**config.mk**
```make
export PLATFORM = asap7
export DESIGN_NAME = fi_pipe_inject
export DESIGN_NICKNAME = d
export VERILOG_FILES = /design/src/rtl/fi_pkg.sv /design/src/rtl/fi_inject_ctrl.sv /design/src/rtl/fi_pipe_inject.sv
export SDC_FILE = /design/constraint.sdc
export NUM_CORES = 1
export LEC_CHECK = 0
export ABC_AREA = 1
export BUFFER_PORTS_ARGS = -buffer_cell BUFx2_ASAP7_75t_R
export CORE_MARGIN = 1
export CORE_UTILIZATION = 50
export CORNER = BC
export CTS_CLUSTER_DIAMETER = 15
export DETAILED_ROUTE_END_ITERATION = 10
export PLACE_DENSITY = 0.74
export REMOVE_ABC_BUFFERS = 1
export SYNTH_ARGS = -nofsm -noshare
export SYNTH_HDL_FRONTEND = slang
export SYNTH_SLANG_ARGS = --single-unit
export TNS_END_PERCENT = 5
```
**constraint.sdc**
```tcl
# times in ps, capacitances in fF
create_clock -name clk -period 470 [get_ports clk]
set_input_delay 94 -clock clk [delete_from_list [all_inputs] [get_ports clk]]
set_output_delay 94 -clock clk [all_outputs]
set_load 2 [all_outputs]
```
**src/rtl/fi_pkg.sv**
```systemverilog
// Shared types and the fault transfer function for the fault-injection pipeline.
// Imported by the controller and the pipeline top.
package fi_pkg;

    typedef enum logic [1:0] {
        FLIP      = 2'd0,
        STUCK0    = 2'd1,
        STUCK1    = 2'd2,
        MODE_RSVD = 2'd3
    } fi_mode_e;

    typedef enum logic [1:0] {
        IDLE   = 2'd0,
        WAIT   = 2'd1,
        ACTIVE = 2'd2,
        DONE   = 2'd3
    } fi_state_e;

    // Packages cannot be parameterised, so the fault function works on a wide word.
    // Callers zero-extend into it and truncate the result back to their own width.
    localparam int FI_MAX_W = 64;
    typedef logic [FI_MAX_W-1:0] fi_word_t;

    function automatic fi_word_t fi_apply(fi_mode_e mode, fi_word_t mask, fi_word_t val);
        case (mode)
            FLIP:    return val ^ mask;
            STUCK0:  return val & ~mask;
            STUCK1:  return val | mask;
            default: return val;
        endcase
    endfunction

endpackage

```
**src/rtl/fi_inject_ctrl.sv**
```systemverilog
// Injection controller: arm/reject decision, config latch, delay/length counters, and flags.
// The flags are registered alongside the state, so they always match the state register.
module fi_inject_ctrl
    import fi_pkg::*;
#(
    parameter int WIDTH = 8,
    parameter int DEPTH = 3,
    parameter int CNT_W = 8,
    parameter int SEL_W = $clog2(DEPTH)
) (
    input  logic             clk,
    input  logic             reset,
    input  logic             fi_arm,
    input  logic [1:0]       fi_mode,
    input  logic [SEL_W-1:0] fi_stage,
    input  logic [WIDTH-1:0] fi_mask,
    input  logic [CNT_W-1:0] fi_delay,
    input  logic [CNT_W-1:0] fi_len,
    output logic [SEL_W-1:0] sel,
    output fi_mode_e         mode,
    output logic [WIDTH-1:0] mask,
    output logic             fi_busy,
    output logic             fi_active,
    output logic             fi_done,
    output logic             fi_err
);

    fi_state_e        state;
    logic [CNT_W-1:0] cnt;
    logic [CNT_W-1:0] len_q;

    // NOTE: every register here is written with <=, so each branch sees the pre-edge
    // values of its neighbours and simulation matches the synthesized flops.
    always_ff @(posedge clk or posedge reset) begin
        if (reset) begin
            state     <= IDLE;
            cnt       <= '0;
            len_q     <= '0;
            sel       <= '0;
            mode      <= FLIP;
            mask      <= '0;
            fi_busy   <= 1'b0;
            fi_active <= 1'b0;
            fi_done   <= 1'b0;
            fi_err    <= 1'b0;
        end else begin
            fi_err  <= 1'b0;
            fi_done <= 1'b0;
            case (state)
                IDLE: begin
                    if (fi_arm) begin
                        if (int'(fi_stage) >= DEPTH || fi_mode == 2'd3) begin
                            fi_err <= 1'b1;
                        end else begin
                            sel     <= fi_stage;
                            mode    <= fi_mode_e'(fi_mode);
                            mask    <= fi_mask;
                            len_q   <= fi_len;
                            cnt     <= fi_delay;
                            state   <= WAIT;
                            fi_busy <= 1'b1;
                        end
                    end
                end
                WAIT: begin
                    if (cnt == '0) begin
                        // A zero length still injects for one cycle.
                        cnt       <= (len_q == '0) ? '0 : len_q - CNT_W'(1);
                        state     <= ACTIVE;
                        fi_active <= 1'b1;
                    end else begin
                        cnt <= cnt - CNT_W'(1);
                    end
                end
                ACTIVE: begin
                    if (cnt == '0) begin
                        state     <= DONE;
                        fi_active <= 1'b0;
                        fi_done   <= 1'b1;
                    end else begin
                        cnt <= cnt - CNT_W'(1);
                    end
                end
                DONE: begin
                    state   <= IDLE;
                    fi_busy <= 1'b0;
                end
                default: begin
                    state     <= IDLE;
                    fi_busy   <= 1'b0;
                    fi_active <= 1'b0;
                end
            endcase
        end
    end

endmodule

```
**src/rtl/fi_pipe_inject.sv**
```systemverilog
// Fault-injection delay pipeline: DEPTH stages of WIDTH bits, an inverted tap of stage 0,
// and a controller that corrupts the next value of one latched stage while ACTIVE.
module fi_pipe_inject
    import fi_pkg::*;
#(
    parameter int WIDTH = 8,
    parameter int DEPTH = 3,
    parameter int CNT_W = 8
) (
    input  logic                       clk,
    input  logic                       reset,
    input  logic [WIDTH-1:0]           din,
    input  logic                       enable,
    output logic [DEPTH*WIDTH-1:0]     stage_q,
    output logic [WIDTH-1:0]           dout_inv,
    input  logic                       fi_arm,
    input  logic [1:0]                 fi_mode,
    input  logic [$clog2(DEPTH)-1:0]   fi_stage,
    input  logic [WIDTH-1:0]           fi_mask,
    input  logic [CNT_W-1:0]           fi_delay,
    input  logic [CNT_W-1:0]           fi_len,
    output logic                       fi_busy,
    output logic                       fi_active,
    output logic                       fi_done,
    output logic                       fi_err,
    output logic [WIDTH-1:0]           soi_tap
);

    localparam int SEL_W = $clog2(DEPTH);

    logic [WIDTH-1:0] stage   [DEPTH];
    logic [WIDTH-1:0] stage_d [DEPTH];
    logic [SEL_W-1:0] sel;
    fi_mode_e         mode;
    logic [WIDTH-1:0] mask;

    fi_inject_ctrl #(
        .WIDTH (WIDTH),
        .DEPTH (DEPTH),
        .CNT_W (CNT_W),
        .SEL_W (SEL_W)
    ) u_ctrl (
        .clk       (clk),
        .reset     (reset),
        .fi_arm    (fi_arm),
        .fi_mode   (fi_mode),
        .fi_stage  (fi_stage),
        .fi_mask   (fi_mask),
        .fi_delay  (fi_delay),
        .fi_len    (fi_len),
        .sel       (sel),
        .mode      (mode),
        .mask      (mask),
        .fi_busy   (fi_busy),
        .fi_active (fi_active),
        .fi_done   (fi_done),
        .fi_err    (fi_err)
    );

    // NOTE: every element of stage_d gets its nominal value before the fault override,
    // so no path through this block leaves a variable unassigned and no latch is inferred.
    always_comb begin
        stage_d[0] = enable ? din : stage[0];
        for (int k = 1; k < DEPTH; k++) begin
            stage_d[k] = stage[k-1];
        end
        for (int k = 0; k < DEPTH; k++) begin
            if (fi_active && sel == SEL_W'(k)) begin
                stage_d[k] = WIDTH'(fi_apply(mode, fi_word_t'(mask), fi_word_t'(stage_d[k])));
            end
        end
    end

    // NOTE: the stage array is a handful of flops rather than a RAM, so it takes the
    // asynchronous reset like any other register.
    always_ff @(posedge clk or posedge reset) begin
        if (reset) begin
            for (int k = 0; k < DEPTH; k++) begin
                stage[k] <= '0;
            end
            dout_inv <= '0;
        end else begin
            for (int k = 0; k < DEPTH; k++) begin
                stage[k] <= stage_d[k];
            end
            dout_inv <= ~stage[0];
        end
    end

    always_comb begin
        soi_tap = '0;
        for (int k = 0; k < DEPTH; k++) begin
            if (sel == SEL_W'(k)) begin
                soi_tap = stage[k];
            end
        end
    end

    for (genvar k = 0; k < DEPTH; k++) begin : g_pack
        assign stage_q[k*WIDTH +: WIDTH] = stage[k];
    end

endmodule

```
* Word level (Yosys, flattened, before mapping) *
Cells that the tools add are included.
W data, S select, Z words.

storage, ports and cells
  flip-flop bits (word level) = 66
  logic and storage cells = 91

operators by class
  add/sub/neg operators = 2
  equal/unequal tests = 13
  reduce and logical (&&, ||, !) cells = 17
  $lt $le $gt $ge = 1
  mux-type cells = 32
  bitwise gates (word level) = 12

operator list
  cell                   number
  $mux W8                12
  $pmux W8 S3            4
  $and A8 B8 Y8          3
  $or A8 B8 Y8           3
  $xor A8 B8 Y8          3
  $logic_not A8 Y1       2
  $not A8 Y8             2
  $sub A8 B1 Y8 const B  2
  $eq A2 B2 Y1 const B   5
  $mux W1                9
  $reduce_and A3 Y1      3
  $mux W2                4
  $pmux W2 S4            1
  $reduce_and A4 Y1      2
  $eq A2 B1 Y1 const B   3
  $logic_not A2 Y1       3
  $ne A2 B2 Y1 const B   3
  $ne A2 B1 Y1 const B   2
  $pmux W1 S2            2
  $reduce_bool A2 Y1     2
  $logic_and A1 B1 Y1    3
  $reduce_bool A3 Y1     1
  $ge A2 B2 Y1 const B   1
  $logic_or A1 B1 Y1     1
  $not A1 Y1             1

* Longest topological paths before layout *
Gate-level depths: netlist (run 1).

  word-level depth = 5
  gate-level depth with buffers = 8
  depth with buffers taken out = 8

* By module *
Synthesis (run 1) repeated with hierarchy kept, for this count alone.

second synthesis, totals
  cell total of the unflattened synthesis = 465
  area, all modules = 62.781 um^2

by module, submodules not included
  module          area an instance (um^2)  times used  cells each
  fi_pipe_inject  31.872                   1           237
  fi_inject_ctrl  30.910                   1           228

* Worst setup path before layout (run 1) *
OpenSTA, ideal clock, no wires.

  kind = input-to-reg
  start = input fi_arm
  end = register u_ctrl.state[0]
  setup slack = 255.6 ps
  library setup time = 15.4 ps
  cell stages on the path = 5
  required time = 454.6 ps
  arrival = 199.0 ps
  path through = AND3x1 AND2x2 INVx1 BUFx3 NAND3x1

between the ends
  cells in the longest elaborated chain, start to end = 2

RTL lines
  item                                RTL line              text
  from (decl)                         fi_pipe_inject.sv:16  input logic fi_arm,
  $ne A2 B2 Y1 (no source line)       --
  $reduce_and A4 Y1 (no source line)  --
  to (signal assigned)                fi_inject_ctrl.sv:36  state <= IDLE;
  to (signal assigned)                fi_inject_ctrl.sv:60  state <= WAIT;
  to (signal assigned)                fi_inject_ctrl.sv:69  state <= ACTIVE;
  to (decl)                           fi_inject_ctrl.sv:28  fi_state_e state;

No other way between the ends.
A chain may end at the register's enable or synchronous reset.

* Final worst setup path (run 1) *
  start = register u_ctrl.sel[0]
  end = output soi_tap[0]

between the ends
  cells in the longest elaborated chain, start to end = 4
  elaborated cells on any way between the ends = 6
  classes of those cells = 2 x eq/ne; 3 x mux; 1 x reduce/logical

RTL lines
  item                    RTL line              text
  from (decl)             fi_inject_ctrl.sv:19  output logic [SEL_W-1:0] sel,
  from (signal assigned)  fi_inject_ctrl.sv:55  sel <= fi_stage;
  $logic_not A2 Y1        fi_pipe_inject.sv:93  if (sel == SEL_W'(k)) begin
  $mux W8 (2 in a row)    fi_pipe_inject.sv:93
  $mux W8 (*)             fi_pipe_inject.sv:93
  to (decl)               fi_pipe_inject.sv:26  output logic [WIDTH-1:0] soi_tap

Mark *: on every way between the ends. The rest lies on a longest branch, timed or not.

==> results of run 1 <==
-- final timing paths --
path,start,endpoint,cells after the start
worst min register to register,u_ctrl.fi_busy$_DFFE_PP0P_,u_ctrl.fi_busy$_DFFE_PP0P_,1
worst max-delay path,u_ctrl.sel[0]$_DFFE_PP0P_,soi_tap[0],4
min in group asynchronous,reset,dout_inv[5]$_DFF_PP0_,2
worst max register to register,u_ctrl.state[0]$_DFFE_PP0P_,u_ctrl.state[0]$_DFFE_PP0P_,4
max in group asynchronous,reset,u_ctrl.len_q[4]$_DFFE_PP0P_,2
worst min-delay path,u_ctrl.fi_busy$_DFFE_PP0P_,u_ctrl.fi_busy$_DFFE_PP0P_,1
-- kinds of logic after synthesis --
kind of cell / after synthesis / share of synthesized area (%)
and+or+nand+nor: 142 / 23.09
DFF: 66 / 43.69
other: 1 / 0.07637
buffers and inverters: 86 / 7.459
xor gates and xnor gates: 8 / 2.240
AOI/OAI and AO/OA: 124 / 23.45
-- sequential cells by signal (all words and copies together), names as in the netlist --
name / cells
stage_q: 24
dout_inv: 8
u_ctrl.cnt: 8
u_ctrl.len_q: 8
u_ctrl.mask: 8
u_ctrl.mode: 2
u_ctrl.sel: 2
u_ctrl.state: 2
u_ctrl.fi_active: 1
u_ctrl.fi_busy: 1
u_ctrl.fi_done: 1
u_ctrl.fi_err: 1
-- critical path, cell delays in order, from the launching register on --
cell	delay (ps)
DFFASRHQNx1_ASAP7_75t_R	72
INVx1_ASAP7_75t_R	25
NOR2x1_ASAP7_75t_R	28
AO221x1_ASAP7_75t_R	31
BUFx2_ASAP7_75t_R	16
-- final cells by class --
class | instances | area (sq um)
Fill cell | 659 | 43.19
Timing Repair Buffer | 83 | 6.051
Inverter | 73 | 3.281
Tie cell | 66 | 2.887
Multi-Input combinational cell | 274 | 27.94
Tap cell | 78 | 2.274
Clock buffer | 14 | 1.385
Sequential cell | 66 | 25.02
-- stage by stage --
| stage | cell area (sq um) | hold slack (ps) | cells | power, W | utilization (%) |
|---|---|---|---|---|---|
| 2_1_floorplan | 59.11 | 37.40 | 479 | 0.0002119 | - |
| 3_3_place_gp | 67.45 | 38.86 | 640 | 0.0002381 | 60.21 |
| 3_5_place_dp | 67.45 | 38.98 | 640 | 0.0002390 | 60.21 |
| 4_1_cts | 68.83 | 39.24 | 654 | 0.0003711 | 61.45 |
| 5_1_grt | 68.83 | 40.89 | 654 | 0.0003823 | 61.45 |
| 6_report | 68.83 | 39.10 | 654 | 0.0003689 | 61.45 |
-- Yosys cell counts --
cell type                count  area, sq um
NAND2x1_ASAP7_75t_R         33        2.887
AO22x1_ASAP7_75t_R           2       0.2624
NAND3x1_ASAP7_75t_R          2       0.3208
AND3x1_ASAP7_75t_R          57        4.986
DFFASRHQNx1_ASAP7_75t_R     66        25.02
OA21x2_ASAP7_75t_R           1       0.1021
INVx5_ASAP7_75t_R            1       0.1021
AO221x1_ASAP7_75t_R          8        1.166
XNOR2x2_ASAP7_75t_R          3       0.4811
AND2x2_ASAP7_75t_R          10       0.8748
XOR2x2_ASAP7_75t_R           5       0.8019
BUFx3_ASAP7_75t_R            4       0.3499
OAI21x1_ASAP7_75t_R         25        2.916
NOR2x2_ASAP7_75t_R           5       0.7290
AO21x1_ASAP7_75t_R          48        4.199
NAND2x2_ASAP7_75t_R          5       0.7290
TIEHIx1_ASAP7_75t_R          1      0.04374
NOR2x1_ASAP7_75t_R          29        2.537
BUFx2_ASAP7_75t_R            9       0.6561
AOI211x1_ASAP7_75t_R         1       0.1750
AOI21x1_ASAP7_75t_R         37        4.316
INVx1_ASAP7_75t_R           71        3.106
NOR3x1_ASAP7_75t_R           1       0.1604
INVx2_ASAP7_75t_R            1      0.05832
AOI22x1_ASAP7_75t_R          2       0.2916
-- report_power, final --
group | total [W] | internal [W] | switching [W] | leakage, nW
logic | 0.0000667 | 0.0000294 | 0.0000373 | 24.9
registers | 0.000168 | 0.000160 | 0.00000830 | 7.39
clock network | 0.000134 | 0.0000659 | 0.0000682 | 1.01
-- routing by layer --
layer,wire length [um],part of all wire [%],vias to the layer above,track usage (%)
M3,613,54,245,19.28
M4,103,9.0,53,2.417
M1,-,-,1626,-
M6,0,0,0,0
M2,380,33,2277,18.21
M7,0,0,-,0
M5,43,3.8,0,3.127
==> flow_metrics.py, run 1 <==
metrics = {
    "cells_and_area": {
        "most_common_cell_after_layout_fill_and_taps_aside": "BUFx2_ASAP7_75t_R",
        "layout.cells.most_common_list": "87 x BUFx2_ASAP7_75t_R, 70 x INVx1_ASAP7_75t_R, 66 x DFFASRHQNx1_ASAP7_75t_R, 66 x TIEHIx1_ASAP7_75t_R, 57 x AND3x1_ASAP7_75t_R",
        "post_route_cells_drive_above_1_share_pct": 22.40,
        "area_delta_synth_final_pct": 20.19,
        "design.final.nets": 613,
        "count_of_inserted_antenna_diode_cells": 0,
    },
    "grt": {
        "grt_max_degree": 67,
        "first_pass_grt_wire_length_um": 1861,
        "remaining_global_route_overflow": 0,
        "first_global_vias": 3937,
        "grt.total_usage_pct": 8.842,
    },
    "timing": {
        "report.final.setup_viol": 0,
        "finalHoldViolations": 0,
        "worst_pin_slew_ps": 225.7,
        "ratio_of_final_minimum_period_to_clock_period_pct": 66.73,
        "fmax_mhz": 3188,
        "drv_slew": 0,
        "final_period_minus_worst_setup_slack_ps": 313.6,
        "slew-limit-headroom_pct": 29.48,
        "timing.setup.tns_ps": 0,
        "clock-skew-final_ps": 2.449,
        "worst_slack_ps": 156.4,
        "rsz0062_at_grt": "no",
    },
    "clocking": {
        "htree_num_levels": 3,
        "cts_made_buffers": 9,
        "clk_pin_slew_worst_paths_ps": 15,
        "cts.repair_timing.setup_buffer_count": 0,
        "cts_hold_repair.buffers": 0,
        "cts_tree": "built",
        "clk_latency_ps": 45,
        "tritoncts_num_sinks": 66,
        "clk_root_buffer_cell": "BUFx4_ASAP7_75t_R",
        "cts_buffer_depth": 2,
        "postCtsResizedCells": 0,
    },
    "synthesis": {
        "syn_area_sq_um": 57.27,
        "yosysWarnings": 1,
        "synth.avg_cell_area_sq_um": 0.1341,
        "postSynthRegisterBits": 66,
        "synthesis.instances": 427,
        "post_synth_num_cell_types": 25,
        "synth-seq-area-share_pct": 43.69,
    },
    "die": {
        "die_x_um": 12.70,
        "dieHeight_um": 12.70,
        "core-area_sq_um": 112.0,
        "number_of_rows_in_the_core_area": 39,
        "start_util_pct": 51.13,
        "boundaryPins": 84,
        "design.die.area_sq_um": 161.3,
    },
    "worst_setup_path": {
        "critical_path.max_fanout": 12,
        "end_kind": "output port",
        "critPathLaunchType": "flop",
        "critPathArrivalTime_ps": 220,
        "worst-r2r-setup-slack_ps": 208,
        "required_ps": 376,
        "worstSetupPathType": "flop to output port",
    },
    "routing": {
        "dr.pass1.iters": 3,
        "initialDrtViolationCount": 96,
        "detail_route.drc_violations": 0,
        "route.vias.total": 4201,
        "ant_nets": 0,
        "drt-vias-per-instance": 6.424,
        "avgRoutedWirePerCell_um": 1.745,
        "wirelength_um": 1141,
    },
    "placed_design": {
        "preCtsSetupSlack_ps": 176.0,
        "buffers_added_on_ports": 83,
        "hpwl_um": 857.8,
        "routabilityCongestion": 0.5392,
    },
    "status": {
        "status": "finished clean",
    },
    "power_and_ir_drop": {
        "reported_leakage_power_nw": 33.29,
        "vdd_drop_max_v": 0.002971,
        "pwr_density_cell_mw_per_mm2": 5359,
    },
    "flow_run": {
        "max-cap-violations": 0,
    },
    "worst_hold_path": {
        "hold_path_class": "flop to flop",
    },
}
Note: power is estimated with default switching activity, not from simulation.
==> run 2, diff against run 1 <==
clock period = 300 ps   (was 470 ps; I/O delays follow)
==> run 2 against run 1 <==
Effect of this change: non-clock buffer count rose by 3; cell count rose by 0.76%; utilization rose by 0.66 points; highest routed layer unchanged; routed wire length rose by 1.3%; sequential power rose by 57%; clock-buffer cell count fell by 1; clock power rose by 97%; die area did not move; largest power group is now clock; first-iteration DRC count rose by 13%; critical endpoint is now soi_tap[7]; register-to-register slack got worse by 140 ps.
==> flow_metrics.py, run 2 (synthesized netlist as in run 1, its figures left out) <==
metrics = {
    "worst_setup_path": {
        "worstReg2RegEnd": "stage_q[15]$_DFF_PP0_",
        "worst_r2r_startpoint": "u_ctrl.sel[0]$_DFFE_PP0P_",
        "critPathLaunchType": "flop",
        "end_kind": "output port",
        "critPathArrivalTime_ps": 222,
        "critical_path.endpoint": "soi_tap[7]",
        "worst-r2r-setup-slack_ps": 73,
        "worstSetupPathType": "flop to output port",
        "worstSetupStartpoint": "u_ctrl.sel[1]$_DFFE_PP0P_",
        "required_ps": 240,
        "critical_path.max_fanout": 12,
        "worstRegToRegCells": 4,
    },
    "clocking": {
        "htree_num_levels": 3,
        "postCtsResizedCells": 0,
        "cts_buffer_depth": 2,
        "cts_tree": "built",
        "cts_hold_repair.buffers": 0,
        "cts.repair_timing.setup_buffer_count": 0,
        "tritoncts_num_sinks": 66,
        "clk_latency_ps": 46,
        "clk_root_buffer_cell": "BUFx4_ASAP7_75t_R",
        "cts_made_buffers": 9,
        "clk_pin_slew_worst_paths_ps": 17,
    },
    "worst_hold_path": {
        "hold_path_class": "input pin to flop",
    },
    "placed_design": {
        "placed_cells_incl_taps": 643,
        "routabilityCongestion": 0.5472,
        "hpwl_um": 869.5,
        "buffers_added_on_ports": 83,
        "placed_cell_area_sq_um": 67.71,
    },
    "grt": {
        "first_global_vias": 3970,
        "grt.total_usage_pct": 8.942,
        "first_pass_grt_wire_length_um": 1864,
        "grt_max_degree": 67,
        "remaining_global_route_overflow": 0,
    },
    "power_and_ir_drop": {
        "vdd_drop_max_v": 0.004637,
        "pwr_density_cell_mw_per_mm2": 9089,
        "reported_leakage_power_nw": 34.02,
    },
    "timing": {
        "final_period_minus_worst_setup_slack_ps": 281.6,
        "slew-limit-headroom_pct": 50.33,
        "fmax_mhz": 3552,
        "report.final.setup_viol": 0,
        "timing.setup.tns_ps": 0,
        "clock-skew-final_ps": 2.993,
        "finalHoldViolations": 0,
        "rsz0062_at_grt": "no",
        "drv_slew": 0,
        "worst_pin_slew_ps": 159.0,
        "ratio_of_final_minimum_period_to_clock_period_pct": 93.86,
        "holdWs_ps": 25.26,
    },
    "cells_and_area": {
        "postLayoutCellArea_sq_um": 69.58,
        "count_of_inserted_antenna_diode_cells": 0,
        "post_route_cells_drive_above_1_share_pct": 23.06,
        "largest_reg_flops": 24,
        "register_area_sq_um": 25.02,
        "design.final.nets": 616,
        "most_common_cell_after_layout_fill_and_taps_aside": "BUFx2_ASAP7_75t_R",
        "multiInputGateArea_sq_um": 27.94,
        "layout.cells.most_common_list": "84 x BUFx2_ASAP7_75t_R, 70 x INVx1_ASAP7_75t_R, 66 x DFFASRHQNx1_ASAP7_75t_R, 66 x TIEHIx1_ASAP7_75t_R, 57 x AND3x1_ASAP7_75t_R",
        "fill_cells": 617,
        "instances_no_fill": 659,
        "area_delta_synth_final_pct": 21.49,
    },
    "routing": {
        "initialDrtViolationCount": 108,
        "route.vias.total": 4175,
        "detail_route.drc_violations": 0,
        "wirelength_um": 1156,
        "avgRoutedWirePerCell_um": 1.754,
        "dr.pass1.iters": 4,
        "ant_nets": 0,
        "drt-vias-per-instance": 6.335,
    },
    "die": {
        "die_x_um": 12.70,
        "core-area_sq_um": 112.0,
        "number_of_rows_in_the_core_area": 39,
        "start_util_pct": 51.13,
        "design.die.area_sq_um": 161.3,
        "boundaryPins": 84,
        "dieHeight_um": 12.70,
    },
    "flow_run": {
        "max-cap-violations": 0,
    },
    "status": {
        "status": "finished clean",
    },
}
-- run 2: cell count changes in the layout (fill, tap and decap cells not counted) --
cell and change:
INVx3_ASAP7_75t_R +2, BUFx2_ASAP7_75t_R -3, BUFx3_ASAP7_75t_R +3, BUFx12_ASAP7_75t_R +2, INVx4_ASAP7_75t_R +1
-- run 2: how the worst min path moves through the flow --
stage,from,to,slack [ps],depth (start not counted)
CTS,fi_len[4],u_ctrl.len_q[4]$_DFFE_PP0P_,25,2
global route,fi_len[0],u_ctrl.len_q[0]$_DFFE_PP0P_,23,2
floorplan,u_ctrl.fi_busy$_DFFE_PP0P_,u_ctrl.fi_busy$_DFFE_PP0P_,37,1
detailed placement,u_ctrl.fi_busy$_DFFE_PP0P_,u_ctrl.fi_busy$_DFFE_PP0P_,41,1
global placement,u_ctrl.fi_busy$_DFFE_PP0P_,u_ctrl.fi_busy$_DFFE_PP0P_,40,1
finish,fi_len[0],u_ctrl.len_q[0]$_DFFE_PP0P_,25,2
-- run 2: per-stage QoR --
stage	util, %	setup WS, ps	total power, W
6_report	62.11	18.43	0.0006323
5_1_grt	62.11	13.60	0.0006526
4_1_cts	62.11	20.79	0.0006349
3_5_place_dp	60.45	72.82	0.0003754
3_3_place_gp	60.45	74.42	0.0003741
2_1_floorplan	-	70.85	0.0003320
-- run 2: worst max-delay path, cell delays in order (launching register included) --
cell	delay [ps]
DFFASRHQNx1_ASAP7_75t_R	72
INVx1_ASAP7_75t_R	25
NOR2x1_ASAP7_75t_R	28
AO221x1_ASAP7_75t_R	31
BUFx2_ASAP7_75t_R	16
-- run 2: cell type report --
type                    count  share of cell area [%]
clock buffers              13                   2.347
well taps                  78                   3.269
tie cells                  66                   4.149
inverters                  73                   4.715
repair buffers             86                   9.074
flip-flops and latches     66                   35.96
multi-input cells         274                   40.15
clock inverters             3                  0.3353
-- run 2: per-layer routing --
metal  wire length (um)  up-vias  track usage, %  share of wire (%)
M7                    0        -               0                  0
M6                    0        0               0                  0
M5                   49        0           3.480                4.2
M4                  111       54           2.393                9.6
M3                  611      243           19.10                 53
M2                  384     2244           18.68                 33
M1                    -     1634               -                  -
-- run 2: report_power, final --
part,switching (W),internal [W]
clock,0.000123,0.000141
combinational,0.0000591,0.0000469
sequential,0.0000131,0.000250
==> run 3, diff against run 2 <==
CORE_UTILIZATION = 51   (was 50)
PLACE_DENSITY = 0.75   (was 0.74)
SLEW_MARGIN = 5   (was not set)
==> run 3 against run 2 <==
Effect of this change: total power decreased by 5.5%; clock-buffer cell count increased by 1; critical path depth unchanged; largest power group is now registers; highest routed layer unchanged.
==> flow_metrics.py, run 3 (synthesized netlist as in run 1, its figures left out) <==
metrics = {
    "cells_and_area": {
        "count_of_inserted_antenna_diode_cells": 0,
        "layout.cells.most_common_list": "93 x BUFx2_ASAP7_75t_R, 70 x INVx1_ASAP7_75t_R, 66 x DFFASRHQNx1_ASAP7_75t_R, 66 x TIEHIx1_ASAP7_75t_R, 57 x AND3x1_ASAP7_75t_R",
        "design.final.nets": 616,
        "largest_reg_flops": 24,
        "most_common_cell_after_layout_fill_and_taps_aside": "BUFx2_ASAP7_75t_R",
        "area_delta_synth_final_pct": 20.95,
        "post_route_cells_drive_above_1_share_pct": 22.93,
    },
    "clocking": {
        "clk_latency_ps": 46,
        "clk_pin_slew_worst_paths_ps": 25,
        "cts_tree": "built",
        "cts_made_buffers": 9,
        "cts.repair_timing.setup_buffer_count": 0,
        "htree_num_levels": 3,
        "cts_buffer_depth": 2,
        "cts_hold_repair.buffers": 0,
        "clk_root_buffer_cell": "BUFx2_ASAP7_75t_R",
        "postCtsResizedCells": 0,
        "tritoncts_num_sinks": 66,
    },
    "worst_setup_path": {
        "cp_top_family": "flip-flops",
        "crit_slowest_cell": "DFFASRHQNx1_ASAP7_75t_R",
        "worstReg2RegEnd": "stage_q[23]$_DFF_PP0_",
        "path_buf_inv": 2,
        "end_kind": "output port",
        "timing.critical_path.cells": "INVx1, NOR2x1, AO221x1, BUFx2",
        "worstSetupPathType": "flop to output port",
        "worstRegToRegCells": 4,
        "cp_peak_stage_delay_ps": 73,
        "worst-r2r-setup-slack_ps": 77,
        "required_ps": 240,
        "critical_path.max_fanout": 12,
        "critPathArrivalTime_ps": 218,
        "worst_r2r_startpoint": "u_ctrl.sel[1]$_DFFE_PP0P_",
        "critPathLaunchType": "flop",
    },
    "placed_design": {
        "buffers_added_on_ports": 83,
        "preCtsSetupSlack_ps": 76.66,
        "routabilityCongestion": 0.5311,
        "hpwl_um": 890.3,
    },
    "worst_hold_path": {
        "hold_depth": 2,
        "hold_path_class": "input pin to flop",
        "endpoint_of_the_worst_hold_timing_path": "u_ctrl.len_q[6]$_DFFE_PP0P_",
        "min_from": "fi_len[6]",
    },
    "grt": {
        "first_pass_grt_wire_length_um": 1888,
        "grt_max_degree": 39,
        "remaining_global_route_overflow": 0,
        "first_global_vias": 3957,
        "grt.total_usage_pct": 9.068,
    },
    "power_and_ir_drop": {
        "pwr_density_cell_mw_per_mm2": 8630,
        "vdd_drop_max_v": 0.004039,
        "reported_leakage_power_nw": 33.76,
    },
    "routing": {
        "dr.pass1.iters": 4,
        "m3_wirelength_um": 587,
        "route.vias.total": 4221,
        "ant_nets": 0,
        "wl_m2_um": 418,
        "wl_m4_um": 113,
        "avgRoutedWirePerCell_um": 1.773,
        "initialDrtViolationCount": 75,
        "wirelength_um": 1163,
        "detail_route.drc_violations": 0,
        "drt-vias-per-instance": 6.434,
    },
    "die": {
        "boundaryPins": 84,
        "core-area_sq_um": 108.0,
        "design.die.area_sq_um": 158.7,
        "start_util_pct": 53.01,
        "dieHeight_um": 12.60,
        "die_x_um": 12.60,
        "number_of_rows_in_the_core_area": 38,
    },
    "timing": {
        "clock-skew-final_ps": 3.484,
        "drv_slew": 0,
        "fmax_mhz": 3593,
        "worst_slack_ps": 21.66,
        "finalHoldViolations": 0,
        "final_period_minus_worst_setup_slack_ps": 278.3,
        "slew-limit-headroom_pct": 58.39,
        "rsz0062_at_grt": "no",
        "worst_pin_slew_ps": 133.2,
        "report.final.setup_viol": 0,
        "timing.setup.tns_ps": 0,
        "ratio_of_final_minimum_period_to_clock_period_pct": 92.78,
    },
    "status": {
        "status": "finished clean",
    },
    "flow_run": {
        "max-cap-violations": 0,
    },
}
run 3: routing by layer:
layer	global-route usage (%)	vias to the layer above	part of all wire [%]
M6	0	0	0
M5	3.537	0	3.8
M2	19.88	2293	36
M3	18.60	242	50
M1	-	1633	-
M4	2.441	53	9.7
M7	0	-	0
run 3: power by group:
group	switching (W)	internal, W	total, W
logic	0.0000592	0.0000472	0.000106
clock network	0.000117	0.000113	0.000230
registers	0.0000130	0.000248	0.000261
total	0.000190	0.000408	0.000598
run 3: worst max-delay path by stage:
stage                     slack [ps]  depth (start not counted)                          end                         from
after global routing              13                          4                   soi_tap[3]    u_ctrl.sel[1]$_DFFE_PP0P_
after global placement            80                          5  u_ctrl.state[0]$_DFFE_PP0P_                       fi_arm
after CTS                         24                          4                   soi_tap[7]    u_ctrl.sel[1]$_DFFE_PP0P_
after floorplan                   71                          4  u_ctrl.state[0]$_DFFE_PP0P_  u_ctrl.state[0]$_DFFE_PP0P_
final                             22                          4                   soi_tap[7]    u_ctrl.sel[1]$_DFFE_PP0P_
after detailed placement          77                          5  u_ctrl.state[0]$_DFFE_PP0P_                       fi_arm
run 3: area by class of cell:
| class | instances | area, sq um |
|---|---|---|
| clock inverter | 1 | 0.07290 |
| tie | 66 | 2.887 |
| sequential | 66 | 25.02 |
| clock buffer | 14 | 1.487 |
| inverter | 73 | 3.281 |
| multi-input combinational | 274 | 27.94 |
| fill | 626 | 38.77 |
| timing repair buffer | 86 | 6.371 |
| tap | 76 | 2.216 |
run 3: through the flow:
step,util [%],hold WS (ps),std cells,cell area (sq um),total power (W)
2_1_floorplan,-,37.40,479,59.11,0.0003320
3_3_place_gp,62.67,40.78,641,67.71,0.0003752
3_5_place_dp,62.67,41.55,641,67.71,0.0003759
4_1_cts,64.12,22.58,656,69.27,0.0006003
5_1_grt,64.12,19.38,656,69.27,0.0006162
6_report,64.12,23.15,656,69.27,0.0005978
run 3: worst reg2reg max path: stages, from the launching register on:
cell                     delay [ps]
DFFASRHQNx1_ASAP7_75t_R          73
INVx1_ASAP7_75t_R                26
AND3x1_ASAP7_75t_R               65
AND3x1_ASAP7_75t_R               33
AO21x1_ASAP7_75t_R               13
